**src/rtl/mac_accum.sv**
```systemverilog
// ---------------------------------------------------------------------------
// mac_accum
//
// Signed fixed-point multiply-accumulate back end for the EKF matrix
// datapath. Sums a programmed number of full-width signed products from the
// pipelined mul stage, then rounds (half toward +inf), rescales by
// FRAC_SHIFT and saturates the sum to an OUT_WIDTH signed result. The result
// is held on a valid/ready port until the matrix-update sequencer takes it.
//
// Ports
//   clk        in   single clock, rising edge
//   n_rst      in   asynchronous active-low reset
//   start      in   begin a new accumulation (sampled only in IDLE)
//   len        in   number of products to sum (sampled with start)
//   in_valid   in   in_prod is valid this cycle
//   in_prod    in   signed two's-complement product, P_WIDTH bits
//   in_ready   out  high in ACC only; product consumed on in_valid&&in_ready
//   out_valid  out  result available (HOLD)
//   out_ready  in   consumer accepts the result
//   out_data   out  rounded, saturated signed result
//   out_sat    out  saturation occurred for out_data
//   busy       out  FSM is not IDLE
// ---------------------------------------------------------------------------
module mac_accum #(
    parameter int P_WIDTH    = 31,
    parameter int ACC_GUARD  = 4,
    parameter int FRAC_SHIFT = 14,
    parameter int OUT_WIDTH  = 16,
    parameter int LEN_WIDTH  = 4
) (
    input  logic                 clk,
    input  logic                 n_rst,
    input  logic                 start,
    input  logic [LEN_WIDTH-1:0] len,
    input  logic                 in_valid,
    input  logic [P_WIDTH-1:0]   in_prod,
    output logic                 in_ready,
    output logic                 out_valid,
    input  logic                 out_ready,
    output logic [OUT_WIDTH-1:0] out_data,
    output logic                 out_sat,
    output logic                 busy
);

    localparam int ACC_W = P_WIDTH + ACC_GUARD;

    // Half an output LSB, added before the arithmetic shift so that the
    // truncation rounds half toward +infinity.
    localparam logic [ACC_W:0] ROUND_BIAS = {{ACC_W{1'b0}}, 1'b1} << (FRAC_SHIFT - 1);

    localparam logic [OUT_WIDTH-1:0] OUT_MAX = {1'b0, {(OUT_WIDTH-1){1'b1}}};
    localparam logic [OUT_WIDTH-1:0] OUT_MIN = {1'b1, {(OUT_WIDTH-1){1'b0}}};

    typedef enum logic [1:0] {
        IDLE  = 2'd0,
        ACC   = 2'd1,
        ROUND = 2'd2,
        HOLD  = 2'd3
    } state_t;

    state_t                 state, state_next;
    logic [ACC_W-1:0]       acc, acc_next;
    logic [LEN_WIDTH-1:0]   cnt, cnt_next;
    logic [OUT_WIDTH-1:0]   data_next;
    logic                   sat_next;

    logic [ACC_W-1:0]       prod_ext;
    logic [ACC_W:0]         acc_wide;
    logic signed [ACC_W:0]  acc_shift;
    logic [ACC_W-OUT_WIDTH+1:0] upper;
    logic                   fits;
    logic                   pos_sat;
    logic                   neg_sat;

    // Sign-extend the product into the guard bits of the accumulator.
    assign prod_ext = {{ACC_GUARD{in_prod[P_WIDTH-1]}}, in_prod};

    // Rounding path: one extra MSB on the biased sum keeps the bias addition
    // from wrapping when the accumulator sits near its positive limit. The
    // result fits the output format only when every bit from the output sign
    // bit upwards agrees.
    assign acc_wide  = {acc[ACC_W-1], acc} + ROUND_BIAS;
    assign acc_shift = $signed(acc_wide) >>> FRAC_SHIFT;
    assign upper     = acc_shift[ACC_W:OUT_WIDTH-1];
    assign fits      = (&upper) | ~(|upper);
    assign pos_sat   = ~fits & ~acc_shift[ACC_W];
    assign neg_sat   = ~fits &  acc_shift[ACC_W];

    // Handshake flags are pure decodes of the registered state.
    assign in_ready  = (state == ACC);
    assign out_valid = (state == HOLD);
    assign busy      = (state != IDLE);

    // State and datapath registers; reset discards any partial sum.
    always_ff @(posedge clk or negedge n_rst) begin
        if (!n_rst) begin
            state    <= IDLE;
            acc      <= '0;
            cnt      <= '0;
            out_data <= '0;
            out_sat  <= 1'b0;
        end else begin
            state    <= state_next;
            acc      <= acc_next;
            cnt      <= cnt_next;
            out_data <= data_next;
            out_sat  <= sat_next;
        end
    end

    // Next-state and datapath update. Anything not named in a branch holds,
    // so idle ACC cycles and a stalled HOLD keep all values stable.
    always_comb begin
        state_next = state;
        acc_next   = acc;
        cnt_next   = cnt;
        data_next  = out_data;
        sat_next   = out_sat;

        case (state)
            IDLE: begin
                if (start) begin
                    if (len != '0) begin
                        acc_next   = '0;
                        cnt_next   = len;
                        state_next = ACC;
                    end else begin
                        data_next  = '0;
                        sat_next   = 1'b0;
                        state_next = HOLD;
                    end
                end
            end

            ACC: begin
                if (in_valid) begin
                    acc_next = acc + prod_ext;
                    cnt_next = cnt - 1'b1;
                    if (cnt == {{(LEN_WIDTH-1){1'b0}}, 1'b1}) begin
                        state_next = ROUND;
                    end
                end
            end

            ROUND: begin
                if (pos_sat) begin
                    data_next = OUT_MAX;
                    sat_next  = 1'b1;
                end else if (neg_sat) begin
                    data_next = OUT_MIN;
                    sat_next  = 1'b1;
                end else begin
                    data_next = acc_shift[OUT_WIDTH-1:0];
                    sat_next  = 1'b0;
                end
                state_next = HOLD;
            end

            HOLD: begin
                if (out_ready) begin
                    state_next = IDLE;
                end
            end

            default: begin
                state_next = IDLE;
            end
        endcase
    end

endmodule

```
**config.mk**
```make
export PLATFORM = asap7
export DESIGN_NAME = mac_accum
export DESIGN_NICKNAME = d
export VERILOG_FILES = /design/src/rtl/mac_accum.sv
export SDC_FILE = /design/constraint.sdc
export NUM_CORES = 1
export LEC_CHECK = 0
export BUFFER_PORTS_ARGS = -buffer_cell BUFx2_ASAP7_75t_R
export CAP_MARGIN = 10
export CELL_PAD_IN_SITES_DETAIL_PLACEMENT = 1
export CELL_PAD_IN_SITES_GLOBAL_PLACEMENT = 1
export CORE_MARGIN = 2
export CORE_UTILIZATION = 45
export CORNER = BC
export CTS_BUF_LIST = BUFx16f_ASAP7_75t_R
export CTS_CLUSTER_SIZE = 20
export DETAILED_ROUTE_END_ITERATION = 8
export GPL_ROUTABILITY_DRIVEN = 0
export PLACE_DENSITY_LB_ADDON = 0.1
export RECOVER_POWER = 100
export SLEW_MARGIN = 5
export SYNTH_ARGS = -nofsm -noshare
export SYNTH_HDL_FRONTEND = slang
export SYNTH_SLANG_ARGS = --single-unit
```
**constraint.sdc**
```tcl
# times in ps, capacitances in fF
create_clock -name clk -period 650 [get_ports clk]
set_clock_uncertainty 5 [all_clocks]
set_input_delay 130 -clock clk [delete_from_list [all_inputs] [get_ports clk]]
set_output_delay 130 -clock clk [all_outputs]
set_load 5 [all_outputs]
```
# Yosys cells after proc, flatten, opt, wreduce, memory -nomap -nowiden
# Cells that the tools add are included.
# totals
out_inout_bits,20
reg_bits,58
wordCells,58
inputBits,40
# op_classes
reduce_logical,10
n_bitwise,6
addsub,3
muxes,24
eq_ne,10
# ops
cell,count
$mux W35,3
$pmux W35 S2,1
$mux W16,4
$add A35 B15 Y36 const B,1
$add A35 B35 Y35,1
$pmux W16 S2,1
$mux W4,3
$mux W2,5
$ne A2 B2 Y1 const B,4
$pmux W2 S4,1
$pmux W4 S2,1
$reduce_and A4 Y1,2
$reduce_and A7 Y1,1
$reduce_or A7 Y1,1
$reduce_bool A2 Y1,3
$eq A2 B2 Y1 const B,2
$eq A4 B1 Y1 const B,1
$mux W1,4
$ne A2 B1 Y1 const B,2
$reduce_bool A4 Y1,1
$sub A4 B1 Y4 const B,1
$not A1 Y1,3
$reduce_and A3 Y1,1
$and A1 B1 Y1,2
other kinds (4),4

# Depth between registers and ports, before layout
# Gate-level depths: netlist of run 1.
# depth
word_depth,9
ltp_mapped,13
ltp_nobuf,13

# Least setup slack after synthesis of run 1
# Ideal clock, no wire load.
# synth_path
path_type,in2reg
startpoint,input port in_prod[0]
endpoint,register acc[30]
setup_time_ps,15.3
slack_ps,271.2
required_time_ps,629.7
path_stages,12
t_arrival_ps,358.5
path_buffers,0
cell_sequence,AND2x2 > FAx1 > INVx1 > AO221x1 > AND4x1 > OA211x2 > OA211x2 > AO21x1 > AO21x1 > XNOR2x2 > OR3x1 > OAI21x1
# synth_via
elab_chain_cells,3
# synth_rtl
item,line_no,source
"start, declared",36,"input logic [P_WIDTH-1:0] in_prod,"
$add A35 B35 Y35,137,acc_next = acc + prod_ext;
$mux W35,136,if (in_valid) begin
$pmux W35 S2,120,case (state)
"end signal, assigned",104,acc <= acc_next;
"end, declared",62,"logic [ACC_W-1:0] acc, acc_next;"
# Every way passes these cells. The select of a mux whose other input is x is not followed.
# A chain may end at the register's enable or synchronous reset.

# Final worst setup path of run 1
# layout_path
startpoint,register acc[13]
endpoint,register out_data[2]
# layout_via
elab_chain_cells,9
word_cells_on_any_way,12
classes_between,add/sub: 1; mux: 3; bitwise: 6; reduce/logical: 2
# layout_rtl
item,line_no,source
$add A35 B15 Y36 *,82,"assign acc_wide = {acc[ACC_W-1], acc} + ROUND_BIAS;"
$reduce_or A7 Y1,85,assign fits = (&upper) | ~(|upper);
$not A1 Y1,85,
$or A1 B1 Y1,85,
$not A1 Y1,"86, 87",
$and A1 B1 Y1,87,assign neg_sat = ~fits & acc_shift[ACC_W];
$mux W16,149,end else if (neg_sat) begin
$mux W16 *,146,if (pos_sat) begin
$pmux W16 S2 *,120,
"end signal, assigned",106,out_data <= data_next;
"end, declared",40,"output logic [OUT_WIDTH-1:0] out_data,"
# Mark *: on every way between the ends. The rest lies on a longest branch, timed or not.

==> flow_summary.toml, run 1 <==
[outcome]
status = "finished clean"

[yosys]
ys_types = 37
ys_warn_count = 1
seq_area_frac_synth_pct = 26.1
netlist_area_um2 = 84.2
synth_cells = 665
synth-seq-cells = 58
avgSynthCellArea_um2 = 0.127

[drt]
firstDrtPassIters = 4
route.m3.wl_um = 1030
routedLengthm2_um = 812
vias = 6373
drc = 0
route.detailed.vias_per_inst = 7.35
wl_um = 2000
post_drt_wl_per_cell_um = 2.31
wl_m4_um = 109
drt-initial-drc-count = 180
antenna_left = 0

[power]
power_density_nw_per_um2 = 13700
p_leak_nw = 54.9
max-vdd-ir-drop_uv = 2900
power_mw = 1.30

[sta]
grt_setup_unrepaired = "false"
final.period_utilization_pct = 63.4
max-slew-margin-rel_pct = 26.9
final.min_clock_period_ps = 412
finalHoldViolations = 0
tightest_slew_ps = 234
slew_viol_final = 0
tns_ps = 0
setup_violations = 0
timing.fmax_mhz = 2430

[clock_network]
path_clk_slew_ps = 9
h-tree-depth = 3
cts.sinks = 58
cts-root-buf = "BUFx16f"
postCtsResizedCells = 0
post-cts-setup-buffers = 0
cts_made_buffers = 9
clk_latency_ps = 39
cts_hold_buffers = 0
cts_tree = "built"
clk_path_buf_depth = 2

[critical_path]
crit_start = "acc[13]"
cp-end-kind = "flip-flop"
cp.required_ps = 668
critPathKind = "reg -> reg"
worstPathArrival_ps = 430
ff2ff_setup_slack_ps = 238
endpoint = "out_data[2]"
worst_r2r_path_depth = 9
start_kind = "flip-flop"
crit_path_max_fanout = 15
r2r-end = "out_data[2]"
reg2reg_from = "acc[13]"

[finish]
area_growth_pct = 12.8
mostFrequentLayoutCell = "INVx1"
layout.nets = 804
finish.utilization_pct = 51.7
layout.cell_area.non_filler_um2 = 94.9
final.fill_count = 1300
antennaDiodeCount = 0
final_layout_size_suffix_gt1_share_pct = 37.4
layout_common_cells = "INVx1, XNOR2x2, BUFx2, DFFASRHQNx1, TIEHIx1"

[die]
num_rows = 50
die_h_um = 17.7
io_pins = 60
die_w_um = 17.7
start_util_pct = 45.8
dieArea_um2 = 312
core_area_um2 = 184

[placement]
place_area_um2 = 91.7
hpwl_um = 1530
numPortBuffers = 59

[global_routing]
overflow = 0
grt_pass1_wl_um = 3120
track_usage_pct = 7.57
grt_max_degree = 59
grt_pass1_vias = 6148

[min_path]
hold_path.class = "reg -> reg"

[job]
maxCapViolCount = 0
## worst min path at each step
stage	startpoint	to	depth (start not counted)	slack (ps)
floorplan	out_sat	out_sat	1	32
global placement	out_sat	out_sat	1	35
detailed placement	out_sat	out_sat	1	34
CTS	out_sat	out_sat	1	35
global route	out_sat	out_sat	1	36
finish	out_sat	out_sat	1	35
## stage by stage
stage	hold WS [ps]	instances	setup WS, ps
2_1_floorplan	32.5	722	271
3_3_place_gp	34.6	852	240
3_5_place_dp	33.7	852	236
4_1_cts	34.8	867	251
5_1_grt	36.4	867	229
6_report	35.4	867	238
## logic make-up (layout without fill, tap and decap cells)
| kind of cell | after synthesis | count (layout) | synth area share, % |
|---|---|---|---|
| XOR/XNOR | 71 | 71 | 13.5 |
| flip-flops | 58 | 58 | 26.1 |
| buffers and inverters | 111 | 156 | 6.95 |
| adder cells (fa/ha/maj) | 13 | 13 | 2.11 |
| AND/OR/NAND/NOR | 194 | 194 | 21.5 |
| AO/OA/AOI/OAI | 217 | 217 | 29.7 |
| other | 1 | 58 | 0.0520 |
## layout make-up
type	instances	area (um2)	area share (%)
clock inverters	6	0.365	0.384
multi-input cells	495	56.3	59.3
well taps	100	2.92	3.07
inverters	80	3.50	3.69
repair buffers	61	4.46	4.70
tie cells	58	2.54	2.67
flip-flops and latches	58	22.0	23.2
clock buffers	9	2.89	3.04
## metal layers
layer | up-vias | global-route usage (%) | part of all wire [%]
M1 | 2461 | - | -
M2 | 3655 | 16.7 | 41
M3 | 216 | 16.1 | 52
M4 | 41 | 1.67 | 5.4
M5 | 0 | 2.00 | 2.4
M6 | 0 | 0 | 0
M7 | - | 0 | 0
## synthesized netlist by cell type
cell          n  share of area [%]
INVx1        80                4.2
XNOR2x2      61                 12
DFFASRHQNx1  58                 26
AO21x1       56                5.8
AND2x2       51                5.3
OA21x2       40                4.9
AND3x1       35                3.6
OAI21x1      34                4.7
NAND2x1      32                3.3
BUFx2        29                2.5
AO221x1      26                4.5
OA211x2      19                2.6
NOR2x1       18                1.9
OR3x1        18                1.9
OR2x2        14                1.5
MAJx2        12                1.9
NAND3x1      11                2.1
AOI21x1      10                1.4
XOR2x2       10                1.9
AO22x1        8                1.2
AO32x1        6               0.83
AND4x1        5               0.61
OR4x1         5               0.61
AOI221x1      4               0.97
OAI22x1       4               0.69
OR5x1         4               0.55
AOI22x1       3               0.52
AO211x2       2               0.55
AOI211x1      2               0.42
AO21x2        1               0.12
BUFx3         1               0.10
BUFx6f        1               0.17
FAx1          1               0.24
NOR3x1        1               0.19
OA222x2       1               0.21
OA31x2        1               0.26
TIEHIx1       1              0.052
## state kept, by name, indices dropped and copies added, names as in the netlist
| signal | count |
|---|---|
| acc | 35 |
| cnt | 4 |
| out_sat | 1 |
| state | 2 |
| out_data | 16 |
## worst max-delay path, cell delays in order (launching register included)
cell	delay, ps
DFFASRHQNx1	59
OR4x1	43
OR5x1	47
OR4x1	37
OR3x1	31
OR3x1	29
OA21x2	22
AO21x1	31
AOI211x1	54
AO221x1	29
## power by group
part	leakage, nW	switching, mW	internal, mW	total [mW]
Clock	3.15	0.0686	0.128	0.197
Sequential	6.49	0.0823	0.211	0.294
Combinational	45.2	0.408	0.401	0.810
No activity file was read; power rests on OpenSTA's default activity.
==> run 2, diff against run 1 <==
--- a/config.mk
+++ b/config.mk
@@ -5,6 +5,7 @@
 export SDC_FILE = /design/constraint.sdc
 export NUM_CORES = 1
 export LEC_CHECK = 0
+export ABC_AREA = 1
 export BUFFER_PORTS_ARGS = -buffer_cell BUFx2_ASAP7_75t_R
 export CAP_MARGIN = 10
 export CELL_PAD_IN_SITES_DETAIL_PLACEMENT = 1
==> constraint.sdc (replaced) <==
# times in ps, capacitances in fF
create_clock -name clk -period 420 [get_ports clk]
set_clock_uncertainty 5 [all_clocks]
set_input_delay 84 -clock clk [delete_from_list [all_inputs] [get_ports clk]]
set_output_delay 84 -clock clk [all_outputs]
set_load 5 [all_outputs]
==> run 2 against run 1 <==
Flip-flop and latch count is the same. Final cell count grew 12%. Synthesized area grew 4.6%. Critical path type unchanged. Highest routed layer unchanged. Synthesized cell count grew 13%. Worst setup slack lost 190 ps. Core utilization is essentially flat.
==> flow_summary.toml, run 2 <==
[sta]
hold_ws_ps = 34.2
setup_violations = 0
tightest_slew_ps = 208
final.min_clock_period_ps = 368
layout_setup_ws_ps = 52.1
slew_viol_final = 0
final.period_utilization_pct = 87.6
grt_setup_unrepaired = "false"
tns_ps = 0
finalHoldViolations = 0
max-slew-margin-rel_pct = 35.1
timing.fmax_mhz = 2720

[critical_path]
cp.required_ps = 437
cp-end-kind = "flip-flop"
cp_slowest_cell = "DFFASRHQNx1"
worstPathArrival_ps = 385
worst_r2r_path_depth = 12
start_kind = "flip-flop"
critPathKind = "reg -> reg"
cp_slowest_stage_delay_ps = 57
crit_path_max_fanout = 16
path_cells = "NOR2x1 -> NAND3x1 -> NOR2x1 -> NAND2x2 -> NOR2x2 -> NAND2x2 -> NOR2x2 -> XOR2x2 -> NOR2x2 -> NAND2x1 -> AOI21x1 -> OAI21x1"
crit_path_frequent_cell = "NOR2x2"

[clock_network]
postCtsResizedCells = 0
cts-root-buf = "BUFx16f"
post-cts-setup-buffers = 0
h-tree-depth = 3
cts_made_buffers = 9
cts_hold_buffers = 0
clk_latency_ps = 38
cts_tree = "built"
clk_path_buf_depth = 2
cts.sinks = 58
path_clk_slew_ps = 8

[yosys]
synth-seq-cells = 58
synth_common_cells = "INVx1, AND2x2, NOR2x1, OAI21x1, NAND2x1"
async_flop_share_pct = 100
seq_area_frac_synth_pct = 25.0
ys_types = 39
ys_warn_count = 1
synth_top_cell_area_share_pct = 25.0
yosysTopAreaCell = "DFFASRHQNx1"
synth_most_common_cell = "INVx1"
avgSynthCellArea_um2 = 0.117
yosys-top-cells-area = "DFFASRHQNx1, OAI21x1, AND2x2"
netlist_area_um2 = 88.0
ys.flop_type = "DFFASRHQNx1"
synth_cells = 750

[die]
core_area_um2 = 192
io_pins = 60
die_w_um = 18.0
num_rows = 51
start_util_pct = 45.9
dieArea_um2 = 323
die_h_um = 18.0

[drt]
wl_um = 2010
post_drt_wl_per_cell_um = 2.07
vias = 6488
route.detailed.vias_per_inst = 6.71
drt-initial-drc-count = 103
firstDrtPassIters = 3
antenna_left = 0
drc = 0

[finish]
finish.utilization_pct = 51.6
area_growth_pct = 12.5
layout.nets = 901
largest_register_ffs = 35
layout.cell_area.non_filler_um2 = 99.0
mostFrequentLayoutCell = "INVx1"
top_regs = "acc x35, out_data x16, cnt x4"
layout_common_cells = "INVx1, AND2x2, NOR2x1, OAI21x1, NAND2x1"
final.fill_count = 1415
antennaDiodeCount = 0
layoutNonFillerInstCount = 967
top_register = "acc"
final_layout_size_suffix_gt1_share_pct = 28.6

[placement]
post-place-ws_ps = 95.8
place_area_um2 = 96.1
hpwl_um = 1650
dp_cells = 951
numPortBuffers = 59

[outcome]
status = "finished clean"

[power]
p_leak_nw = 55.5
power_density_nw_per_um2 = 23100
max-vdd-ir-drop_uv = 4490
power_mw = 2.29

[global_routing]
grt_pass1_vias = 6547
overflow = 0
grt_max_degree = 59
grt_pass1_wl_um = 3300
track_usage_pct = 7.77

[min_path]
worstHoldPathCells = 1
hold_path.class = "reg -> reg"

[job]
maxCapViolCount = 0
-- run 2: changes by cell type after synthesis, sizes merged, moves of 39 or more --
cell,change
AOI21,+45
INV,+46
NAND2,+44
NOR2,+62
OAI21,+39
XNOR2,-48
-- run 2: path summary, 6_finish.rpt --
check / start / to / slack, ps
worst max-delay path: acc[13] / out_data[2] / 52
worst min-delay path: acc[1] / acc[1] / 34
worst max register to register: acc[13] / out_data[2] / 52
worst min register to register: acc[1] / acc[1] / 34
max in group asynchronous: n_rst / cnt[0] / 284
min in group asynchronous: n_rst / out_data[0] / 80
-- run 2: worst max-delay path, delay by kind of cell (launching register included) --
kind             cells  cell delay [ps]
AO/OA/AOI/OAI        2               30
flip-flops           1               57
AND/OR/NAND/NOR      9              217
XOR/XNOR             1               29
-- run 2: layout make-up --
class                      instances  area (um2)  area share, %
clock inverter                     7       0.394          0.397
multi-input combinational        546        58.2           58.7
sequential                        58        22.0           22.2
clock buffer                       9        2.89           2.91
timing repair buffer              61        4.46           4.50
inverter                         126        5.63           5.68
tie                               58        2.54           2.56
tap                              102        2.97           3.00
-- run 2: cells by family (layout without fill, tap and decap cells) --
kind of cell             count (synthesis)  count (layout)  synth area share [%]
buffers and inverters                  145             203                  8.52
flip-flops                              58              58                  25.0
AND/OR/NAND/NOR                        266             266                  28.4
other                                    1              58                0.0497
adder cells (fa/ha/maj)                  7               7                  1.13
XOR/XNOR                                43              43                  7.84
AO/OA/AOI/OAI                          230             230                  29.1
-- run 2: power by group --
part	total, mW	internal, mW	switching, mW	leakage, nW
sequential	0.459	0.349	0.110	6.44
combinational	1.52	0.612	0.911	45.9
clock	0.304	0.199	0.105	3.15
-- run 2: per-layer routing --
layer	vias up	wire, um	share of wire [%]	track usage, %
M2	3667	801	40	17.5
M3	217	1040	52	16.6
M1	2566	-	-	-
M5	0	39	1.9	1.46
M6	0	0	0	0
M4	38	124	6.2	1.89
M7	-	0	0	0
==> run 3, diff against run 2 <==
--- a/config.mk
+++ b/config.mk
@@ -11,7 +11,7 @@
 export CELL_PAD_IN_SITES_DETAIL_PLACEMENT = 1
 export CELL_PAD_IN_SITES_GLOBAL_PLACEMENT = 1
 export CORE_MARGIN = 2
-export CORE_UTILIZATION = 45
+export CORE_UTILIZATION = 40
 export CORNER = BC
 export CTS_BUF_LIST = BUFx16f_ASAP7_75t_R
 export CTS_CLUSTER_SIZE = 20
==> constraint.sdc (replaced) <==
# times in ps, capacitances in fF
create_clock -name clk -period 370 [get_ports clk]
set_clock_uncertainty 5 [all_clocks]
set_input_delay 74 -clock clk [delete_from_list [all_inputs] [get_ports clk]]
set_output_delay 74 -clock clk [all_outputs]
set_load 5 [all_outputs]
==> run 3 against run 2 <==
Worst setup slack worse by 17 ps. Non-clock buffer count is 2 higher. Sequential share of layout area fell by 0.10 points. Wire length grew 2.2%. Largest cell class unchanged. Largest power group unchanged. Highest routed layer unchanged.
==> flow_summary.toml, run 3 (synthesized netlist as in run 2, its figures left out) <==
[die]
die_w_um = 18.8
io_pins = 60
dieArea_um2 = 355
num_rows = 54
core_area_um2 = 215
die_h_um = 18.8
start_util_pct = 40.9

[critical_path]
worst_r2r_path_depth = 12
r2r-end = "out_data[0]"
crit_path_max_fanout = 16
worstPathArrival_ps = 352
crit_start = "acc[13]"
start_kind = "flip-flop"
ff2ff_setup_slack_ps = 35
cp-end-kind = "flip-flop"
critPathKind = "reg -> reg"
cp.required_ps = 387
reg2reg_from = "acc[13]"

[drt]
drc = 0
drt-initial-drc-count = 127
wl_um = 2050
firstDrtPassIters = 3
routedLengthm2_um = 820
vias = 6520
wl_m4_um = 126
post_drt_wl_per_cell_um = 2.10
route.detailed.vias_per_inst = 6.69
antenna_left = 0
route.m3.wl_um = 1050

[global_routing]
grt_pass1_vias = 6495
grt_pass1_wl_um = 3280
overflow = 0
grt_max_degree = 59
track_usage_pct = 7.03

[finish]
final.fill_count = 1538
final_layout_size_suffix_gt1_share_pct = 29.0
layout.cell_area.non_filler_um2 = 99.5
largest_register_ffs = 35
area_growth_pct = 13.1
mostFrequentLayoutCell = "INVx1"
finish.utilization_pct = 46.3
layoutNonFillerInstCount = 975
antennaDiodeCount = 0
layout_common_cells = "INVx1, AND2x2, NOR2x1, OAI21x1, NAND2x1"
top_register = "acc"
layout.nets = 903
top_regs = "acc x35, out_data x16, cnt x4"

[clock_network]
cts_made_buffers = 9
path_clk_slew_ps = 9
cts-root-buf = "BUFx16f"
cts.sinks = 58
clk_latency_ps = 38
cts_hold_buffers = 0
clk_path_buf_depth = 2
h-tree-depth = 3
postCtsResizedCells = 0
cts_tree = "built"
post-cts-setup-buffers = 0

[placement]
dp_cells = 959
place_area_um2 = 96.4
hpwl_um = 1670
numPortBuffers = 59
post-place-ws_ps = 55.9

[sta]
final.period_utilization_pct = 90.5
finalHoldViolations = 0
hold_ws_ps = 34.8
grt_setup_unrepaired = "false"
tightest_slew_ps = 215
setup_violations = 0
final.min_clock_period_ps = 335
slew_viol_final = 0
timing.fmax_mhz = 2990
max-slew-margin-rel_pct = 32.8
layout_setup_ws_ps = 35.0
tns_ps = 0

[min_path]
worstHoldPathCells = 1
hold_end = "out_sat"
hold_path.class = "reg -> reg"
hp-start = "out_sat"

[outcome]
status = "finished clean"

[power]
max-vdd-ir-drop_uv = 5600
p_leak_nw = 55.8
power_density_nw_per_um2 = 26100
power_mw = 2.60

[job]
maxCapViolCount = 0
[run 3: critical path: stages (launching register included)]
cell         delay [ps]
DFFASRHQNx1          57
NOR2x1               28
NAND3x1              33
NOR2x2               21
NAND2x2              23
NOR2x2               17
NAND2x2              13
NOR2x2               14
XOR2x2               29
NOR2x2                9
NAND2x2              32
AOI21x1              14
OAI21x1              12
[run 3: how the worst max path moves through the flow]
| stage | end | slack, ps |
|---|---|---|
| after floorplan | out_data[0] | 85 |
| after global placement | out_data[0] | 64 |
| after detailed placement | out_data[0] | 56 |
| after CTS | out_data[0] | 53 |
| after global routing | out_data[0] | 22 |
| final | out_data[0] | 35 |
[run 3: cell type report]
| cell class | instances | area [um2] | area share (%) |
|---|---|---|---|
| Sequential cell | 58 | 22.0 | 22.1 |
| Tap cell | 108 | 3.15 | 3.17 |
| Tie cell | 58 | 2.54 | 2.55 |
| Clock buffer | 9 | 2.89 | 2.90 |
| Timing Repair Buffer | 63 | 4.62 | 4.65 |
| Clock inverter | 7 | 0.394 | 0.396 |
| Inverter | 126 | 5.63 | 5.66 |
| Multi-Input combinational cell | 546 | 58.3 | 58.6 |
[run 3: per-layer routing]
metal | up-vias | track usage (%) | share of wire (%)
M7 | - | 0 | 0
M1 | 2570 | - | -
M5 | 0 | 1.84 | 2.5
M6 | 0 | 0 | 0
M4 | 37 | 2.04 | 6.1
M3 | 206 | 14.8 | 51
M2 | 3707 | 15.3 | 40
[run 3: report_power, final]
part	switching (mW)	leakage, nW	internal [mW]
sequential	0.125	6.44	0.396
combinational	1.04	46.2	0.693
clock	0.121	3.15	0.226
